File: src/rtl/mem_link_pkg.sv
// Shared state encoding and sizing helpers for the memory link controller.
package mem_link_pkg;

  typedef enum logic [2:0] {
    IDLE,
    ADDR,
    WDATA,
    RDATA,
    RESP
  } state_t;

  function automatic int beats(input int wide_w, input int link_w);
    return wide_w / link_w;
  endfunction

  function automatic int bcnt_width(input int na, input int nd);
    int m;
    m = (na > nd) ? na : nd;
    return $clog2(m + 1);
  endfunction

  function automatic int tcnt_width(input int timeout);
    return $clog2(timeout + 1);
  endfunction

endpackage

File: src/rtl/mem_link_ctlr_beat_timer.sv
// Per-beat timeout counter: counts ack-less cycles of the current beat and
// flags the cycle whose edge would take the count to TIMEOUT.
module link_beat_timer
  import mem_link_pkg::*;
#(
  parameter int TIMEOUT = 255
) (
  input  logic clk,
  input  logic rst_n,
  input  logic i_clr,
  input  logic i_en,
  output logic o_expired
);

  localparam int CNT_W = tcnt_width(TIMEOUT);

  logic [CNT_W-1:0] r_cnt;

  always_ff @(posedge clk or negedge rst_n) begin
    if (!rst_n) begin
      r_cnt <= '0;
    end else if (i_clr) begin
      r_cnt <= '0;
    end else if (i_en) begin
      r_cnt <= r_cnt + 1'b1;
    end
  end

  // An ack in the final cycle keeps i_en low, so the ack wins over expiry.
  assign o_expired = i_en && (r_cnt == CNT_W'(TIMEOUT - 1));

endmodule

File: src/rtl/mem_link_ctlr.sv
// CPU request/response to narrow external link bridge: serialises address
// and data into strobe/ack beats with a per-beat timeout.
//
// state | meaning
// IDLE  | ready for a CPU request
// ADDR  | sending address beats, LS slice first
// WDATA | sending write data beats, LS slice first
// RDATA | collecting read data beats into the read register
// RESP  | one-cycle response pulse
module mem_link_ctlr
  import mem_link_pkg::*;
#(
  parameter int ADDR_W  = 32,
  parameter int DATA_W  = 32,
  parameter int LINK_W  = 16,
  parameter int TIMEOUT = 255
) (
  input  logic              clk,
  input  logic              rst_n,
  input  logic              i_req_valid,
  output logic              o_req_ready,
  input  logic              i_req_we,
  input  logic [ADDR_W-1:0] i_req_addr,
  input  logic [DATA_W-1:0] i_req_wdata,
  output logic              o_rsp_valid,
  output logic [DATA_W-1:0] o_rsp_rdata,
  output logic              o_rsp_err,
  output logic [LINK_W-1:0] o_link_out,
  output logic              o_link_oe,
  input  logic [LINK_W-1:0] i_link_in,
  output logic              o_link_stb,
  output logic              o_link_we,
  input  logic              i_link_ack
);

  localparam int NA     = beats(ADDR_W, LINK_W);
  localparam int ND     = beats(DATA_W, LINK_W);
  localparam int BCNT_W = bcnt_width(NA, ND);

  state_t r_state, w_state_nxt;

  logic [BCNT_W-1:0] r_bcnt, w_bcnt_nxt;
  logic [ADDR_W-1:0] r_addr, w_addr_nxt;
  logic [DATA_W-1:0] r_wdata, w_wdata_nxt;
  logic [DATA_W-1:0] r_rdata, w_rdata_nxt;
  logic              r_we, w_we_nxt;
  logic              w_err_nxt;

  logic              r_rsp_valid, r_rsp_err, r_link_oe, r_link_stb, r_link_we;
  logic [DATA_W-1:0] r_rsp_rdata, w_rsp_rdata_nxt;
  logic [LINK_W-1:0] r_link_out, w_link_out_nxt;
  logic              w_nxt_beat;

  logic w_in_beat, w_last, w_expired;

  assign w_in_beat = (r_state == ADDR) || (r_state == WDATA) || (r_state == RDATA);
  assign w_last    = (r_state == ADDR) ? (r_bcnt == BCNT_W'(NA - 1))
                                       : (r_bcnt == BCNT_W'(ND - 1));

  link_beat_timer #(.TIMEOUT(TIMEOUT)) u_timer (
    .clk       (clk),
    .rst_n     (rst_n),
    .i_clr     (!w_in_beat || i_link_ack),
    .i_en      (w_in_beat && !i_link_ack),
    .o_expired (w_expired)
  );

  always_ff @(posedge clk or negedge rst_n) begin
    if (!rst_n) begin
      r_state <= IDLE;
    end else begin
      r_state <= w_state_nxt;
    end
  end

  always_comb begin
    w_state_nxt = r_state;
    w_bcnt_nxt  = r_bcnt;
    w_addr_nxt  = r_addr;
    w_wdata_nxt = r_wdata;
    w_rdata_nxt = r_rdata;
    w_we_nxt    = r_we;
    w_err_nxt   = 1'b0;
    unique case (r_state)
      IDLE: begin
        if (i_req_valid) begin
          w_state_nxt = ADDR;
          w_bcnt_nxt  = '0;
          w_addr_nxt  = i_req_addr;
          w_wdata_nxt = i_req_wdata;
          w_rdata_nxt = '0;
          w_we_nxt    = i_req_we;
        end
      end
      ADDR, WDATA, RDATA: begin
        if (i_link_ack) begin
          if (r_state == ADDR)  w_addr_nxt  = r_addr >> LINK_W;
          if (r_state == WDATA) w_wdata_nxt = r_wdata >> LINK_W;
          // Shift in from the top so the first beat lands in the LS slice.
          if (r_state == RDATA)
            w_rdata_nxt = (r_rdata >> LINK_W) | (DATA_W'(i_link_in) << (DATA_W - LINK_W));
          if (w_last) begin
            w_bcnt_nxt = '0;
            if (r_state == ADDR) w_state_nxt = r_we ? WDATA : RDATA;
            else                 w_state_nxt = RESP;
          end else begin
            w_bcnt_nxt = r_bcnt + 1'b1;
          end
        end else if (w_expired) begin
          w_state_nxt = RESP;
          w_err_nxt   = 1'b1;
          w_rdata_nxt = '0;
        end
      end
      RESP:    w_state_nxt = IDLE;
      default: w_state_nxt = IDLE;
    endcase
  end

  // Output values for the cycle after the edge, so every output is a flop.
  always_comb begin
    w_nxt_beat      = (w_state_nxt == ADDR) || (w_state_nxt == WDATA) || (w_state_nxt == RDATA);
    w_link_out_nxt  = '0;
    w_rsp_rdata_nxt = '0;
    if (w_state_nxt == ADDR)       w_link_out_nxt = w_addr_nxt[LINK_W-1:0];
    else if (w_state_nxt == WDATA) w_link_out_nxt = w_wdata_nxt[LINK_W-1:0];
    if ((w_state_nxt == RESP) && !w_err_nxt && !r_we) w_rsp_rdata_nxt = w_rdata_nxt;
  end

  always_ff @(posedge clk or negedge rst_n) begin
    if (!rst_n) begin
      r_bcnt      <= '0;
      r_addr      <= '0;
      r_wdata     <= '0;
      r_rdata     <= '0;
      r_we        <= 1'b0;
      r_rsp_valid <= 1'b0;
      r_rsp_err   <= 1'b0;
      r_rsp_rdata <= '0;
      r_link_out  <= '0;
      r_link_oe   <= 1'b0;
      r_link_stb  <= 1'b0;
      r_link_we   <= 1'b0;
    end else begin
      r_bcnt      <= w_bcnt_nxt;
      r_addr      <= w_addr_nxt;
      r_wdata     <= w_wdata_nxt;
      r_rdata     <= w_rdata_nxt;
      r_we        <= w_we_nxt;
      r_rsp_valid <= (w_state_nxt == RESP);
      r_rsp_err   <= (w_state_nxt == RESP) && w_err_nxt;
      r_rsp_rdata <= w_rsp_rdata_nxt;
      r_link_out  <= w_link_out_nxt;
      r_link_oe   <= (w_state_nxt == ADDR) || (w_state_nxt == WDATA);
      r_link_stb  <= w_nxt_beat;
      r_link_we   <= w_nxt_beat && w_we_nxt;
    end
  end

  assign o_req_ready = (r_state == IDLE);
  assign o_rsp_valid = r_rsp_valid;
  assign o_rsp_err   = r_rsp_err;
  assign o_rsp_rdata = r_rsp_rdata;
  assign o_link_out  = r_link_out;
  assign o_link_oe   = r_link_oe;
  assign o_link_stb  = r_link_stb;
  assign o_link_we   = r_link_we;

endmodule

File: config.mk
export PLATFORM = ihp-sg13g2
export DESIGN_NAME = mem_link_ctlr
export DESIGN_NICKNAME = d
export VERILOG_FILES = /design/src/rtl/mem_link_pkg.sv /design/src/rtl/mem_link_ctlr_beat_timer.sv /design/src/rtl/mem_link_ctlr.sv
export SDC_FILE = /design/constraint.sdc
export NUM_CORES = 1
export LEC_CHECK = 0
export BUFFER_PORTS_ARGS = -buffer_cell sg13g2_buf_2
export CAP_MARGIN = 20
export CORE_UTILIZATION = 45
export CTS_CLUSTER_DIAMETER = 100
export DETAILED_ROUTE_END_ITERATION = 10
export PLACE_DENSITY = 0.69
export SYNTH_ARGS = -nofsm -noshare
export SYNTH_HDL_FRONTEND = slang
export SYNTH_SLANG_ARGS = --single-unit
File: constraint.sdc
create_clock -name clk -period 3.54 [get_ports clk]
set_input_delay 0 -clock clk [delete_from_list [all_inputs] [get_ports clk]]
set_output_delay 0 -clock clk [all_outputs]
set_load 0.01 [all_outputs]
### Yosys cells after proc, flatten, opt, wreduce, memory -nomap -nowiden

Index checks and enable logic that the tools add are counted.

| word-level totals | value |
|---|---|
| flip-flop bits (word level) | 163 |
| bits of input ports | 85 |
| output and inout port bits | 54 |
| logic and storage cells | 88 |

| cells by class | value |
|---|---|
| add/subtract/negate cells | 2 |
| eq/ne operators | 13 |
| mux-type cells | 34 |
| bitwise gates (word level) | 1 |
| reductions and logical operators | 22 |

Operators with widths:

| kind | number |
|---|---|
| 32-bit two-way mux | 11 |
| 32-bit one-hot mux with 2 select lines | 3 |
| 16-bit two-way mux | 2 |
| 16-bit by 32-bit OR with 32-bit output | 1 |
| 8-bit two-way mux | 2 |
| 3-bit two-way mux | 5 |
| 3-bit by 2-bit equality test with 1-bit output (second input constant) | 4 |
| 8-bit by 1-bit adder with 8-bit output (second input constant) | 1 |
| 8-bit equality test (second input constant) | 1 |
| 2-bit != test (second input constant) | 4 |
| 4-bit AND reduction | 2 |
| 3-bit by 1-bit equality test with 1-bit output (second input constant) | 2 |
| 1-bit logical AND | 6 |
| 1-bit two-way mux | 6 |
| 2-bit two-way mux | 3 |
| 3-bit one-hot mux with 2 select lines | 1 |
| 1-bit logical OR | 5 |
| 1-bit zero test | 4 |
| 2-bit one-hot mux with 2 select lines | 1 |
| 2-bit nonzero test | 2 |
| 3-bit equality test (second input constant) | 1 |
| 3-bit zero test | 1 |
| 3-bit AND reduction | 1 |
| 3-bit OR reduction | 1 |
| 2 further kinds | 2 |

### Depth between registers and ports, before layout

Gate-level depths: netlist of the first run.

| logic depth | value |
|---|---|
| depth after elaboration | 12 |
| mapped depth | 10 |
| gate-level depth less buffers | 6 |

### Hierarchy

A second synthesis of the first run with hierarchy kept.

| unflattened totals | value |
|---|---|
| cell total of the unflattened synthesis | 637 |
| area, all modules | 12407.4 µm² |

By module, submodules not included:

| module | instances | cells each | area each (µm²) | sequential area each (µm²) |
|---|---|---|---|---|
| mem_link_ctlr | 1 | 599 | 11712.5 | 7544.3 |
| link_beat_timer | 1 | 38 | 694.9 | 391.9 |

### Worst setup path before layout of the first run

Ideal clock, no wire load.

| timing | value |
|---|---|
| path kind | reg2reg |
| start | register u_timer.r_cnt[1] |
| end | register r_link_out[6], in the netlist o_link_out[6] |
| library setup time | 0.123 ns |
| data arrival time | 1.098 ns |
| data required time | 3.417 ns |
| slack | 2.319 ns |
| cell stages (with the launch flop) | 7 |
| path buffers | 1 |
| clock period less this slack | 1.221 ns |
| cells stage by stage | dfrbpq_1 nand3_1 nor3_1 nand2_1 a22oi_1 buf_8 mux2_2 |

| between the ends | value |
|---|---|
| cells in the longest elaborated chain, start to end | 8 |
| elaborated cells on any way between the ends | 9 |
| those cells by class | eq/ne (3); mux (5); reduce/logical (1) |

Ends and longest elaborated chain:

| what | line | text |
|---|---|---|
| from (decl) | mem_link_ctlr_beat_timer.sv:17 | `logic [CNT_W-1:0] r_cnt;` |
| from (signal assigned) | mem_link_ctlr_beat_timer.sv:25 | `r_cnt <= r_cnt + 1'b1;` |
| 8-bit equality test * | mem_link_ctlr_beat_timer.sv:30 | `assign o_expired = i_en && (r_cnt == CNT_W'(TIMEOUT - 1));` |
| 1-bit logical AND * | mem_link_ctlr_beat_timer.sv:30 |  |
| 3-bit two-way mux * | mem_link_ctlr.sv:109 | `end else if (w_expired) begin` |
| 3-bit two-way mux * | mem_link_ctlr.sv:96 | `if (i_link_ack) begin` |
| 3-bit one-hot mux with 2 select lines * | mem_link_ctlr.sv:84 | `unique case (r_state)` |
| 3-bit by 2-bit equality test with 1-bit output | mem_link_ctlr.sv:126 | `else if (w_state_nxt == WDATA) w_link_out_nxt = w_wdata_nxt[LINK_W-1:0];` |
| 16-bit two-way mux | mem_link_ctlr.sv:126 |  |
| 16-bit two-way mux * | mem_link_ctlr.sv:125 | `if (w_state_nxt == ADDR) w_link_out_nxt = w_addr_nxt[LINK_W-1:0];` |
| named net w_link_out_nxt[6] | mem_link_ctlr.sv:51 | `logic [LINK_W-1:0] r_link_out, w_link_out_nxt;` |
| to (signal assigned) | mem_link_ctlr.sv:153 | `r_link_out <= w_link_out_nxt;` |
| to (decl) | mem_link_ctlr.sv:51 |  |

The timed path passes the listed nets; every way through them passes the cells marked *.
A chain may end at the register's enable or synchronous reset.

### Final worst setup path of the first run

| timing | value |
|---|---|
| start | register r_state[0] |
| end | register r_link_out[12], in the netlist o_link_out[12] |

| between the ends | value |
|---|---|
| cells in the longest elaborated chain, start to end | 11 |
| elaborated cells on any way between the ends | 25 |
| those cells by class | eq/ne (5); mux (14); reduce/logical (6) |

Ends and longest elaborated chain:

| what | line | text |
|---|---|---|
| from (decl) | mem_link_ctlr.sv:40 | `state_t r_state, w_state_nxt;` |
| from (signal assigned) | mem_link_ctlr.sv:72 | `r_state <= w_state_nxt;` |
| 3-bit by 1-bit equality test with 1-bit output / 3-bit by 2-bit equality test with 1-bit output (equally long branches) | n/a |  |
| 1-bit logical OR (2 in a row) | mem_link_ctlr.sv:56 | `assign w_in_beat = (r_state == ADDR) \|\| (r_state == WDATA) \|\| (r_state == RDATA);` |
| 1-bit logical AND | mem_link_ctlr.sv:64 | `.i_en (w_in_beat && !i_link_ack),` |
| 1-bit logical AND | mem_link_ctlr_beat_timer.sv:30 |  |
| 3-bit two-way mux | mem_link_ctlr.sv:109 |  |
| 3-bit two-way mux | mem_link_ctlr.sv:96 |  |
| 3-bit one-hot mux with 2 select lines | mem_link_ctlr.sv:84 |  |
| 3-bit by 2-bit equality test with 1-bit output | mem_link_ctlr.sv:126 |  |
| 16-bit two-way mux | mem_link_ctlr.sv:126 |  |
| 16-bit two-way mux * | mem_link_ctlr.sv:125 |  |
| named net w_link_out_nxt[12] | mem_link_ctlr.sv:51 |  |

The timed path passes the listed nets; every way through them passes the cells marked *. The select of a mux whose other input is x is not followed.

==> impl_metrics.py, run 1 <==
metrics = {
    "status": {
        "status": "complete, but fails checks",
        "violations": "max-fanout violations",
    },
    "route": {
        "vias": 5778,
        "top_layer_used": "Metal4",
        "drt-total-wl_um": 26000,
        "drt_pass1_iterations": 5,
        "drtAntennaViolNets": 0,
        "wl_metal2_um": 14300,
        "drc": 0,
        "vias_per_cell": 6.20,
        "route.metal3.wl_um": 10800,
        "wire_per_inst_um": 27.9,
        "drt-initial-drc-count": 483,
        "wl_metal4_um": 995,
    },
    "sta": {
        "finClkSkew_ps": 7.98,
        "fin_crit_sh_pct": 56.4,
        "min_period_ps": 2000,
        "slew_headroom_pct": 85.2,
        "tns_ps": 0,
        "tightest_slew_ps": 371,
        "setup_violations": 0,
        "hold_violations": 0,
        "drv_fanout": 1,
        "max_freq_mhz": 501,
        "worst_slack_ps": 1540,
        "holdWs_ps": 46.8,
        "drv_slew": 0,
        "grt_setup_unrepaired": "no",
    },
    "grt": {
        "grt_max_degree": 17,
        "first_global_vias": 5984,
        "overflow": 0,
        "grt_usage_pct": 8.69,
        "antenna_found_initial": 0,
        "grt_pass1_wl_um": 40500,
    },
    "pwr": {
        "finalPower_mw": 6.51,
        "cellPowerDensity_nw_per_um2": 394,
        "leakage_nw": 797,
        "irDropWorstVdd_mv": 3.45,
    },
    "floorplan": {
        "io_pins": 139,
        "dieArea_um2": 40500,
        "rows": 43,
        "die_y_um": 201,
        "coreArea_um2": 26900,
        "start_util_pct": 46.1,
        "die_width_um": 201,
        "taps": 0,
    },
    "critical_path": {
        "cp.required_ps": 3780,
        "end_kind": "flip-flop",
        "crit_type": "reg2reg",
        "cp.arrival_ps": 2240,
        "worstPathCellList": "buf_1 -> nor3_2 -> and2_1 -> buf_1 -> buf_1 -> buf_1 -> buf_1 -> a22oi_1 -> a22oi_1 -> mux2_1",
        "cp-start-kind": "flip-flop",
        "path_common_cell": "buf_1",
        "critPathMaxStageDelay_ps": 230,
        "crit_family": "buffers and inverters",
        "critical_path_buf_inv_count": 5,
        "critPathSlowestCell": "and2_1",
        "cp_max_fo": 8,
    },
    "clocking": {
        "cts-root-buf": "buf_8",
        "postCtsSetupRepairBufs": 0,
        "cts_buffers": 49,
        "path_clk_slew_ps": 30,
        "cts.hold.buffers_added": 83,
        "worstSkewPairLatency_ps": 370,
        "htree_levels": 5,
        "cts_buffer_depth": 3,
        "post_cts_resized": 0,
        "cts_tree": "built",
        "clock_sinks": 162,
    },
    "synth": {
        "synth.ff_latch_count": 162,
        "mappedNetlistArea_um2": 12400,
        "synthCells": 627,
        "synth_warnings": 1,
        "seq_area_frac_synth_pct": 63.9,
        "avgSynthCellArea_um2": 19.8,
        "yosysUniqueCellTypes": 31,
        "synth_flop_cell": "dfrbpq_1",
        "syn-num-nets": 712,
    },
    "placement": {
        "numPortBuffers": 138,
        "dp_slack_ps": 1610,
        "dp.cells": 798,
        "place.gp.congestion": 0.567,
        "dp_hpwl_um": 18800,
    },
    "layout": {
        "areaGrowthSynthToFinish_pct": 33.1,
        "nets": 1017,
        "antenna_cells": 0,
        "layoutNonFillerInstCount": 932,
        "drive_gt1_share_pct": 22.1,
    },
    "job": {
        "max-cap-violations": 0,
    },
    "min_path": {
        "min_path_type": "in2reg",
    },
}
tightest hold or removal path: stages:
cell     delay (ps)
buf_2            70
mux2_2          100
nand2_1          80
nand2_1          70
nand2_1          50
per-layer routing:
metal	vias up	track usage, %
Metal4	0	0.299
Metal2	2691	22.6
Metal3	176	12.9
Metal5	-	0
Metal1	2911	-
report_power, final:
group / switching, mW / internal, mW / total, mW
Clock: 0.590 / 1.34 / 1.93
Combinational: 0.715 / 0.497 / 1.21
Sequential: 0.150 / 3.22 / 3.37
Total: 1.45 / 5.05 / 6.51
area by class of cell:
cell class	count	area, µm²
fillers	1274	10400
flip-flops and latches	162	7940
multi-input cells	378	3670
repair buffers	301	3190
clock buffers	49	1500
inverters	40	218
clock inverters	2	10.9
kinds of logic (layout without fill, tap and decap cells):
kind of cell,after synthesis,count (layout),synth area share [%]
compound gates,172,172,14.6
xor+xnor,8,8,0.935
buf+inv,87,392,6.56
flops,162,162,63.9
mux,18,18,2.79
simple gates,180,180,11.3
through the flow:
step | area (µm²) | util [%]
CTS | 16500 | 61.4
finish | 16500 | 61.4
floorplan | 12400 | -
global placement | 13700 | 50.7
global route | 16500 | 61.4
detailed placement | 13700 | 50.7
synthesized netlist by cell type (3+ instances only):
library cell | n | area [µm²]
a21oi_1 | 35 | 318
xnor2_1 | 6 | 87.1
nand2_1 | 142 | 1030
a22oi_1 | 82 | 890
dfrbpq_1 | 162 | 7940
mux2_2 | 11 | 220
inv_1 | 40 | 218
nor2_1 | 16 | 116
buf_1 | 20 | 145
nand3_1 | 3 | 27.2
o21ai_1 | 36 | 327
buf_2 | 9 | 81.6
a221oi_1 | 17 | 247
buf_8 | 12 | 283
buf_4 | 6 | 87.1
nor3_1 | 4 | 36.3
mux2_1 | 7 | 127
final timing paths:
check                                 start        endpoint  slack (ps)  cells after the start
worst max-delay path             r_state[0]  o_link_out[12]        1540                     10
worst min-delay path            i_req_valid      r_wdata[0]          50                      5
worst max register to register   r_state[0]  o_link_out[12]        1540                     10
worst min register to register  r_wdata[11]     r_wdata[11]         290                      2
max in group asynchronous             rst_n     r_rdata[30]        2170                      7
min in group asynchronous             rst_n      r_addr[26]         210                      2
registers in the layout, summed over array words and instances (netlist names), 2 cells and up:
signal and count:
o_link_out 16, o_rsp_rdata 32, r_addr 32, r_bcnt 2, r_rdata 32, r_state 2, r_wdata 32, u_timer.r_cnt 8
placed cells by master (no fill, tap or decap), types with 3 or more instances in the layout:
cell type,instances
mux2_2,11
o21ai_1,36
dlygate4sd3_1,83
buf_16,16
nor3_1,4
dfrbpq_1,162
nand3_1,3
nand2_1,142
inv_1,42
a22oi_1,82
buf_2,138
a221oi_1,17
buf_8,33
nor2_1,16
buf_1,80
a21oi_1,35
mux2_1,7
xnor2_1,6
Note: power is estimated with default switching activity, not from simulation.
==> run 2, diff against run 1 <==
- PLACE_DENSITY: 0.69 -> 0.71
- clock period: 3.54 -> 1.6 ns (I/O delays scaled with it)
==> run 2 against run 1 <==
Effect of this change: the flow still finishes with violations (max-fanout violations); sequential cell count unchanged; sequential power up 120%; power up 130%; critical path depth down 2; die area unchanged; first-iteration DRC count down 20%; largest cell class unchanged; largest power group unchanged.
==> impl_metrics.py, run 2 (same netlist as run 1, synthesis figures left out) <==
metrics = {
    "sta": {
        "min_period_ps": 1530,
        "worst_slack_ps": 73.3,
        "drv_slew": 0,
        "slew_headroom_pct": 88.1,
        "drv_fanout": 1,
        "fin_crit_sh_pct": 95.4,
        "grt_setup_unrepaired": "no",
        "finClkSkew_ps": 11.6,
        "hold_violations": 0,
        "tightest_slew_ps": 300,
        "tns_ps": 0,
        "max_freq_mhz": 655,
        "setup_violations": 0,
    },
    "placement": {
        "dp_slack_ps": 106,
        "numPortBuffers": 138,
        "placed_area_um2": 13900,
        "dp_hpwl_um": 20400,
        "place.gp.congestion": 0.569,
    },
    "critical_path": {
        "ff2ff_path_depth": 8,
        "cp.arrival_ps": 1770,
        "crit_type": "reg2reg",
        "cp_max_fo": 8,
        "cp.required_ps": 1840,
        "end_kind": "flip-flop",
        "cp-start-kind": "flip-flop",
    },
    "route": {
        "drtAntennaViolNets": 0,
        "drt-total-wl_um": 28200,
        "vias_per_cell": 6.33,
        "drt-initial-drc-count": 385,
        "vias": 6055,
        "drc": 0,
        "wire_per_inst_um": 29.5,
        "drt_pass1_iterations": 4,
    },
    "pwr": {
        "cellPowerDensity_nw_per_um2": 872,
        "irDropWorstVdd_mv": 19.3,
        "leakage_nw": 787,
    },
    "layout": {
        "final_common_cell": "dfrbpq_1",
        "drive_gt1_share_pct": 23.0,
        "postLayoutCoreUtil_pct": 62.5,
        "nets": 1042,
        "antenna_cells": 0,
        "areaGrowthSynthToFinish_pct": 35.5,
        "fin_area_um2": 16800,
        "layout_common_cells": "162 x dfrbpq_1, 143 x buf_2, 142 x nand2_1",
    },
    "grt": {
        "grt_pass1_wl_um": 43700,
        "first_global_vias": 6171,
        "antenna_found_initial": 0,
        "overflow": 0,
        "grt_usage_pct": 9.43,
        "grt_max_degree": 17,
    },
    "min_path": {
        "min_path_cells": 4,
        "min_path_type": "in2reg",
    },
    "clocking": {
        "cts_buffer_depth": 3,
        "cts-root-buf": "buf_8",
        "worstSkewPairLatency_ps": 370,
        "cts_tree": "built",
        "path_clk_slew_ps": 30,
        "cts_buffers": 49,
        "clock_sinks": 162,
        "htree_levels": 5,
    },
    "floorplan": {
        "die_y_um": 201,
        "coreArea_um2": 26900,
        "start_util_pct": 46.1,
        "dieArea_um2": 40500,
        "taps": 0,
        "rows": 43,
        "io_pins": 139,
        "die_width_um": 201,
    },
    "status": {
        "violations": "max-fanout violations",
        "status": "complete, but fails checks",
    },
    "job": {
        "max-cap-violations": 0,
    },
}
[run 2: critical path: stages, from the launching register on]
cell and delay [ps]:
dfrbpq_1 280, nor2_2 130, nor4_2 170, buf_2 130
nand2_1 80, a22oi_1 130, buf_8 120, buf_2 150
mux2_2 210
[run 2: final timing paths]
path	startpoint	to	slack (ps)
min	i_link_in[4]	r_rdata[20]	190
min in group asynchronous	rst_n	r_rdata[26]	230
max in group asynchronous	rst_n	r_wdata[18]	710
max	r_state[1]	o_link_out[8]	70
max reg2reg	r_state[1]	o_link_out[8]	70
min reg2reg	r_wdata[7]	r_wdata[7]	290
[run 2: repair_timing]
action / 4_1_cts / 5_1_grt
hold buffers: 84 / 0
setup buffers: 0 / 3
hold endpoints to repair: 116 / 0
gates resized for setup: 0 / 1
setup endpoints to repair: 0 / 6
[run 2: cell type report]
cell class / count / area (µm²)
Sequential cell: 162 / 7940
Clock inverter: 2 / 10.9
Multi-Input combinational cell: 378 / 3670
Inverter: 40 / 218
Timing Repair Buffer: 326 / 3490
Clock buffer: 49 / 1500
Fill cell: 1232 / 10100
[run 2: routing by layer]
layer	routed length (µm)	vias to the layer above	track usage, %
Metal2	15800	2852	25.4
Metal1	-	2973	-
Metal5	53	-	0
Metal3	11200	220	13.4
Metal4	1230	10	0.243
[run 2: stage by stage]
step                power, mW  instances  hold slack [ps]
global route             15.3        957              169
finish                   14.7        957              186
floorplan                9.41        627             97.0
CTS                      14.6        954              153
global placement         10.0        819              176
detailed placement       10.2        819              180
[run 2: where the power goes]
| group | total (mW) | switching (mW) | internal (mW) |
|---|---|---|---|
| sequential | 7.47 | 0.357 | 7.11 |
| combinational | 2.92 | 1.68 | 1.24 |
| clock | 4.29 | 1.32 | 2.97 |
| total | 14.7 | 3.36 | 11.3 |
==> run 3, diff against run 2 <==
- PLACE_DENSITY: 0.71 -> default
- PLACE_DENSITY_LB_ADDON: default -> 0.3
- SKIP_LAST_GASP: default -> 1
==> run 3 against run 2 <==
Effect of this change: non-clock buffer count rose by 1; wire length fell by 3.6%; via count fell by 2.2%; global-route usage fell by 0.37 points; sequential share of layout area barely moved; clock-buffer cell count did not move; critical endpoint unchanged; fmax rose by 2.9%; cell count rose by 0.10%; hold slack got worse by 6.8 ps; the flow still finishes with violations (max-fanout violations); worst setup slack improved by 43 ps.
==> impl_metrics.py, run 3 (same netlist as run 1, synthesis figures left out) <==
metrics = {
    "layout": {
        "drive_gt1_share_pct": 24.4,
        "layoutNonFillerInstCount": 958,
        "antenna_cells": 0,
        "nets": 1043,
        "final_common_cell": "dfrbpq_1",
        "layout_common_cells": "162 x dfrbpq_1, 158 x buf_2, 142 x nand2_1",
        "areaGrowthSynthToFinish_pct": 35.6,
    },
    "clocking": {
        "worstSkewPairLatency_ps": 370,
        "cts_buffers": 49,
        "clock_sinks": 162,
        "cts-root-buf": "buf_8",
        "htree_levels": 5,
        "cts_buffer_depth": 3,
        "path_clk_slew_ps": 30,
        "cts_tree": "built",
    },
    "grt": {
        "first_global_vias": 6017,
        "grt_max_degree": 17,
        "use_metal2_pct": 23.9,
        "grt.busiest_layer": "Metal2",
        "overflow": 0,
        "grtUsagemetal4_pct": 0.111,
        "grt_pass1_wl_um": 41900,
        "antenna_found_initial": 0,
        "grt_usage_pct": 9.06,
        "use_metal3_pct": 13.3,
    },
    "sta": {
        "slew_headroom_pct": 85.9,
        "tightest_slew_ps": 354,
        "tns_ps": 0,
        "max_freq_mhz": 674,
        "grt_setup_unrepaired": "no",
        "drv_fanout": 1,
        "worst_slack_ps": 116,
        "fin_crit_sh_pct": 92.7,
        "min_period_ps": 1480,
        "hold_violations": 0,
        "setup_violations": 0,
        "finClkSkew_ps": 5.01,
        "drv_slew": 0,
    },
    "route": {
        "vias_per_cell": 6.18,
        "drt-total-wl_um": 27200,
        "drc": 0,
        "drtAntennaViolNets": 0,
        "drt-initial-drc-count": 395,
        "drt_pass1_iterations": 5,
        "vias": 5924,
        "wire_per_inst_um": 28.4,
    },
    "placement": {
        "numPortBuffers": 138,
        "dp_hpwl_um": 19600,
        "dp_slack_ps": 105,
        "place.gp.congestion": 0.568,
        "dp.cells": 819,
    },
    "critical_path": {
        "r2r_setup_slack_ps": 120,
        "timing.rr.end": "o_link_out[8]",
        "end_kind": "flip-flop",
        "ff2ff_path_depth": 7,
        "cp.required_ps": 1850,
        "crit_type": "reg2reg",
        "worstReg2RegStart": "u_timer.r_cnt[1]",
        "cp.arrival_ps": 1730,
        "cp_max_fo": 8,
        "cp-start-kind": "flip-flop",
    },
    "status": {
        "violations": "max-fanout violations",
        "status": "complete, but fails checks",
    },
    "floorplan": {
        "coreArea_um2": 26900,
        "taps": 0,
        "die_y_um": 201,
        "io_pins": 139,
        "start_util_pct": 46.1,
        "die_width_um": 201,
        "dieArea_um2": 40500,
        "rows": 43,
    },
    "pwr": {
        "cellPowerDensity_nw_per_um2": 867,
        "leakage_nw": 778,
        "irDropWorstVdd_mv": 21.4,
        "finalPower_mw": 14.6,
    },
    "min_path": {
        "min_to": "r_rdata[27]",
        "hold_start": "i_link_in[11]",
        "min_path_type": "in2reg",
        "min_path_cells": 4,
    },
    "job": {
        "max-cap-violations": 0,
    },
}
## run 3: worst max-delay path: stages (launching register included)
cell and delay [ps]:
dfrbpq_1 230, nand3_1 110, nor3_1 240, nand2_1 150
a22oi_1 150, buf_2 150, buf_4 150, mux2_2 180
## run 3: layout make-up
type                       instances  area (µm²)
timing repair buffer             327        3510
multi-input combinational        378        3670
sequential                       162        7940
fill                            1269       10100
clock inverter                     2        10.9
inverter                          40         218
clock buffer                      49        1500
## run 3: how the worst max path moves through the flow
stage	start	to	slack (ps)
after global placement	r_state[1]	o_link_out[8]	140
final	u_timer.r_cnt[1]	o_link_out[8]	120
after CTS	r_state[1]	o_link_out[6]	80
after detailed placement	r_state[1]	o_link_out[6]	100
after global routing	u_timer.r_cnt[1]	o_link_out[6]	0.9
after floorplan	u_timer.r_cnt[1]	o_link_out[6]	380
## run 3: through the flow
step / utilization (%) / instance area, µm² / hold WS (ps)
2_1_floorplan: - / 12400 / 97.0
3_3_place_gp: 51.7 / 13900 / 177
3_5_place_dp: 51.7 / 13900 / 177
4_1_cts: 62.4 / 16800 / 158
5_1_grt: 62.6 / 16800 / 169
6_report: 62.6 / 16800 / 179
## run 3: per-layer routing
| metal | routed length (µm) | share of wire [%] | vias to the layer above |
|---|---|---|---|
| Metal4 | 1020 | 3.8 | 4 |
| Metal3 | 11100 | 41 | 178 |
| Metal2 | 15000 | 55 | 2772 |
| Metal1 | - | - | 2970 |
| Metal5 | 12 | 0.044 | - |
## run 3: what timing repair did
action                                 CTS  global route
hold buffers                            84             0
resized for setup                        0             0
endpoints found under the hold margin  118             0
setup buffers                            0             4
setup endpoints to repair                0            11
## run 3: where the power goes
group | internal, mW | switching, mW | total (mW)
combinational | 1.25 | 1.63 | 2.88
clock | 2.97 | 1.32 | 4.29
sequential | 7.11 | 0.336 | 7.45
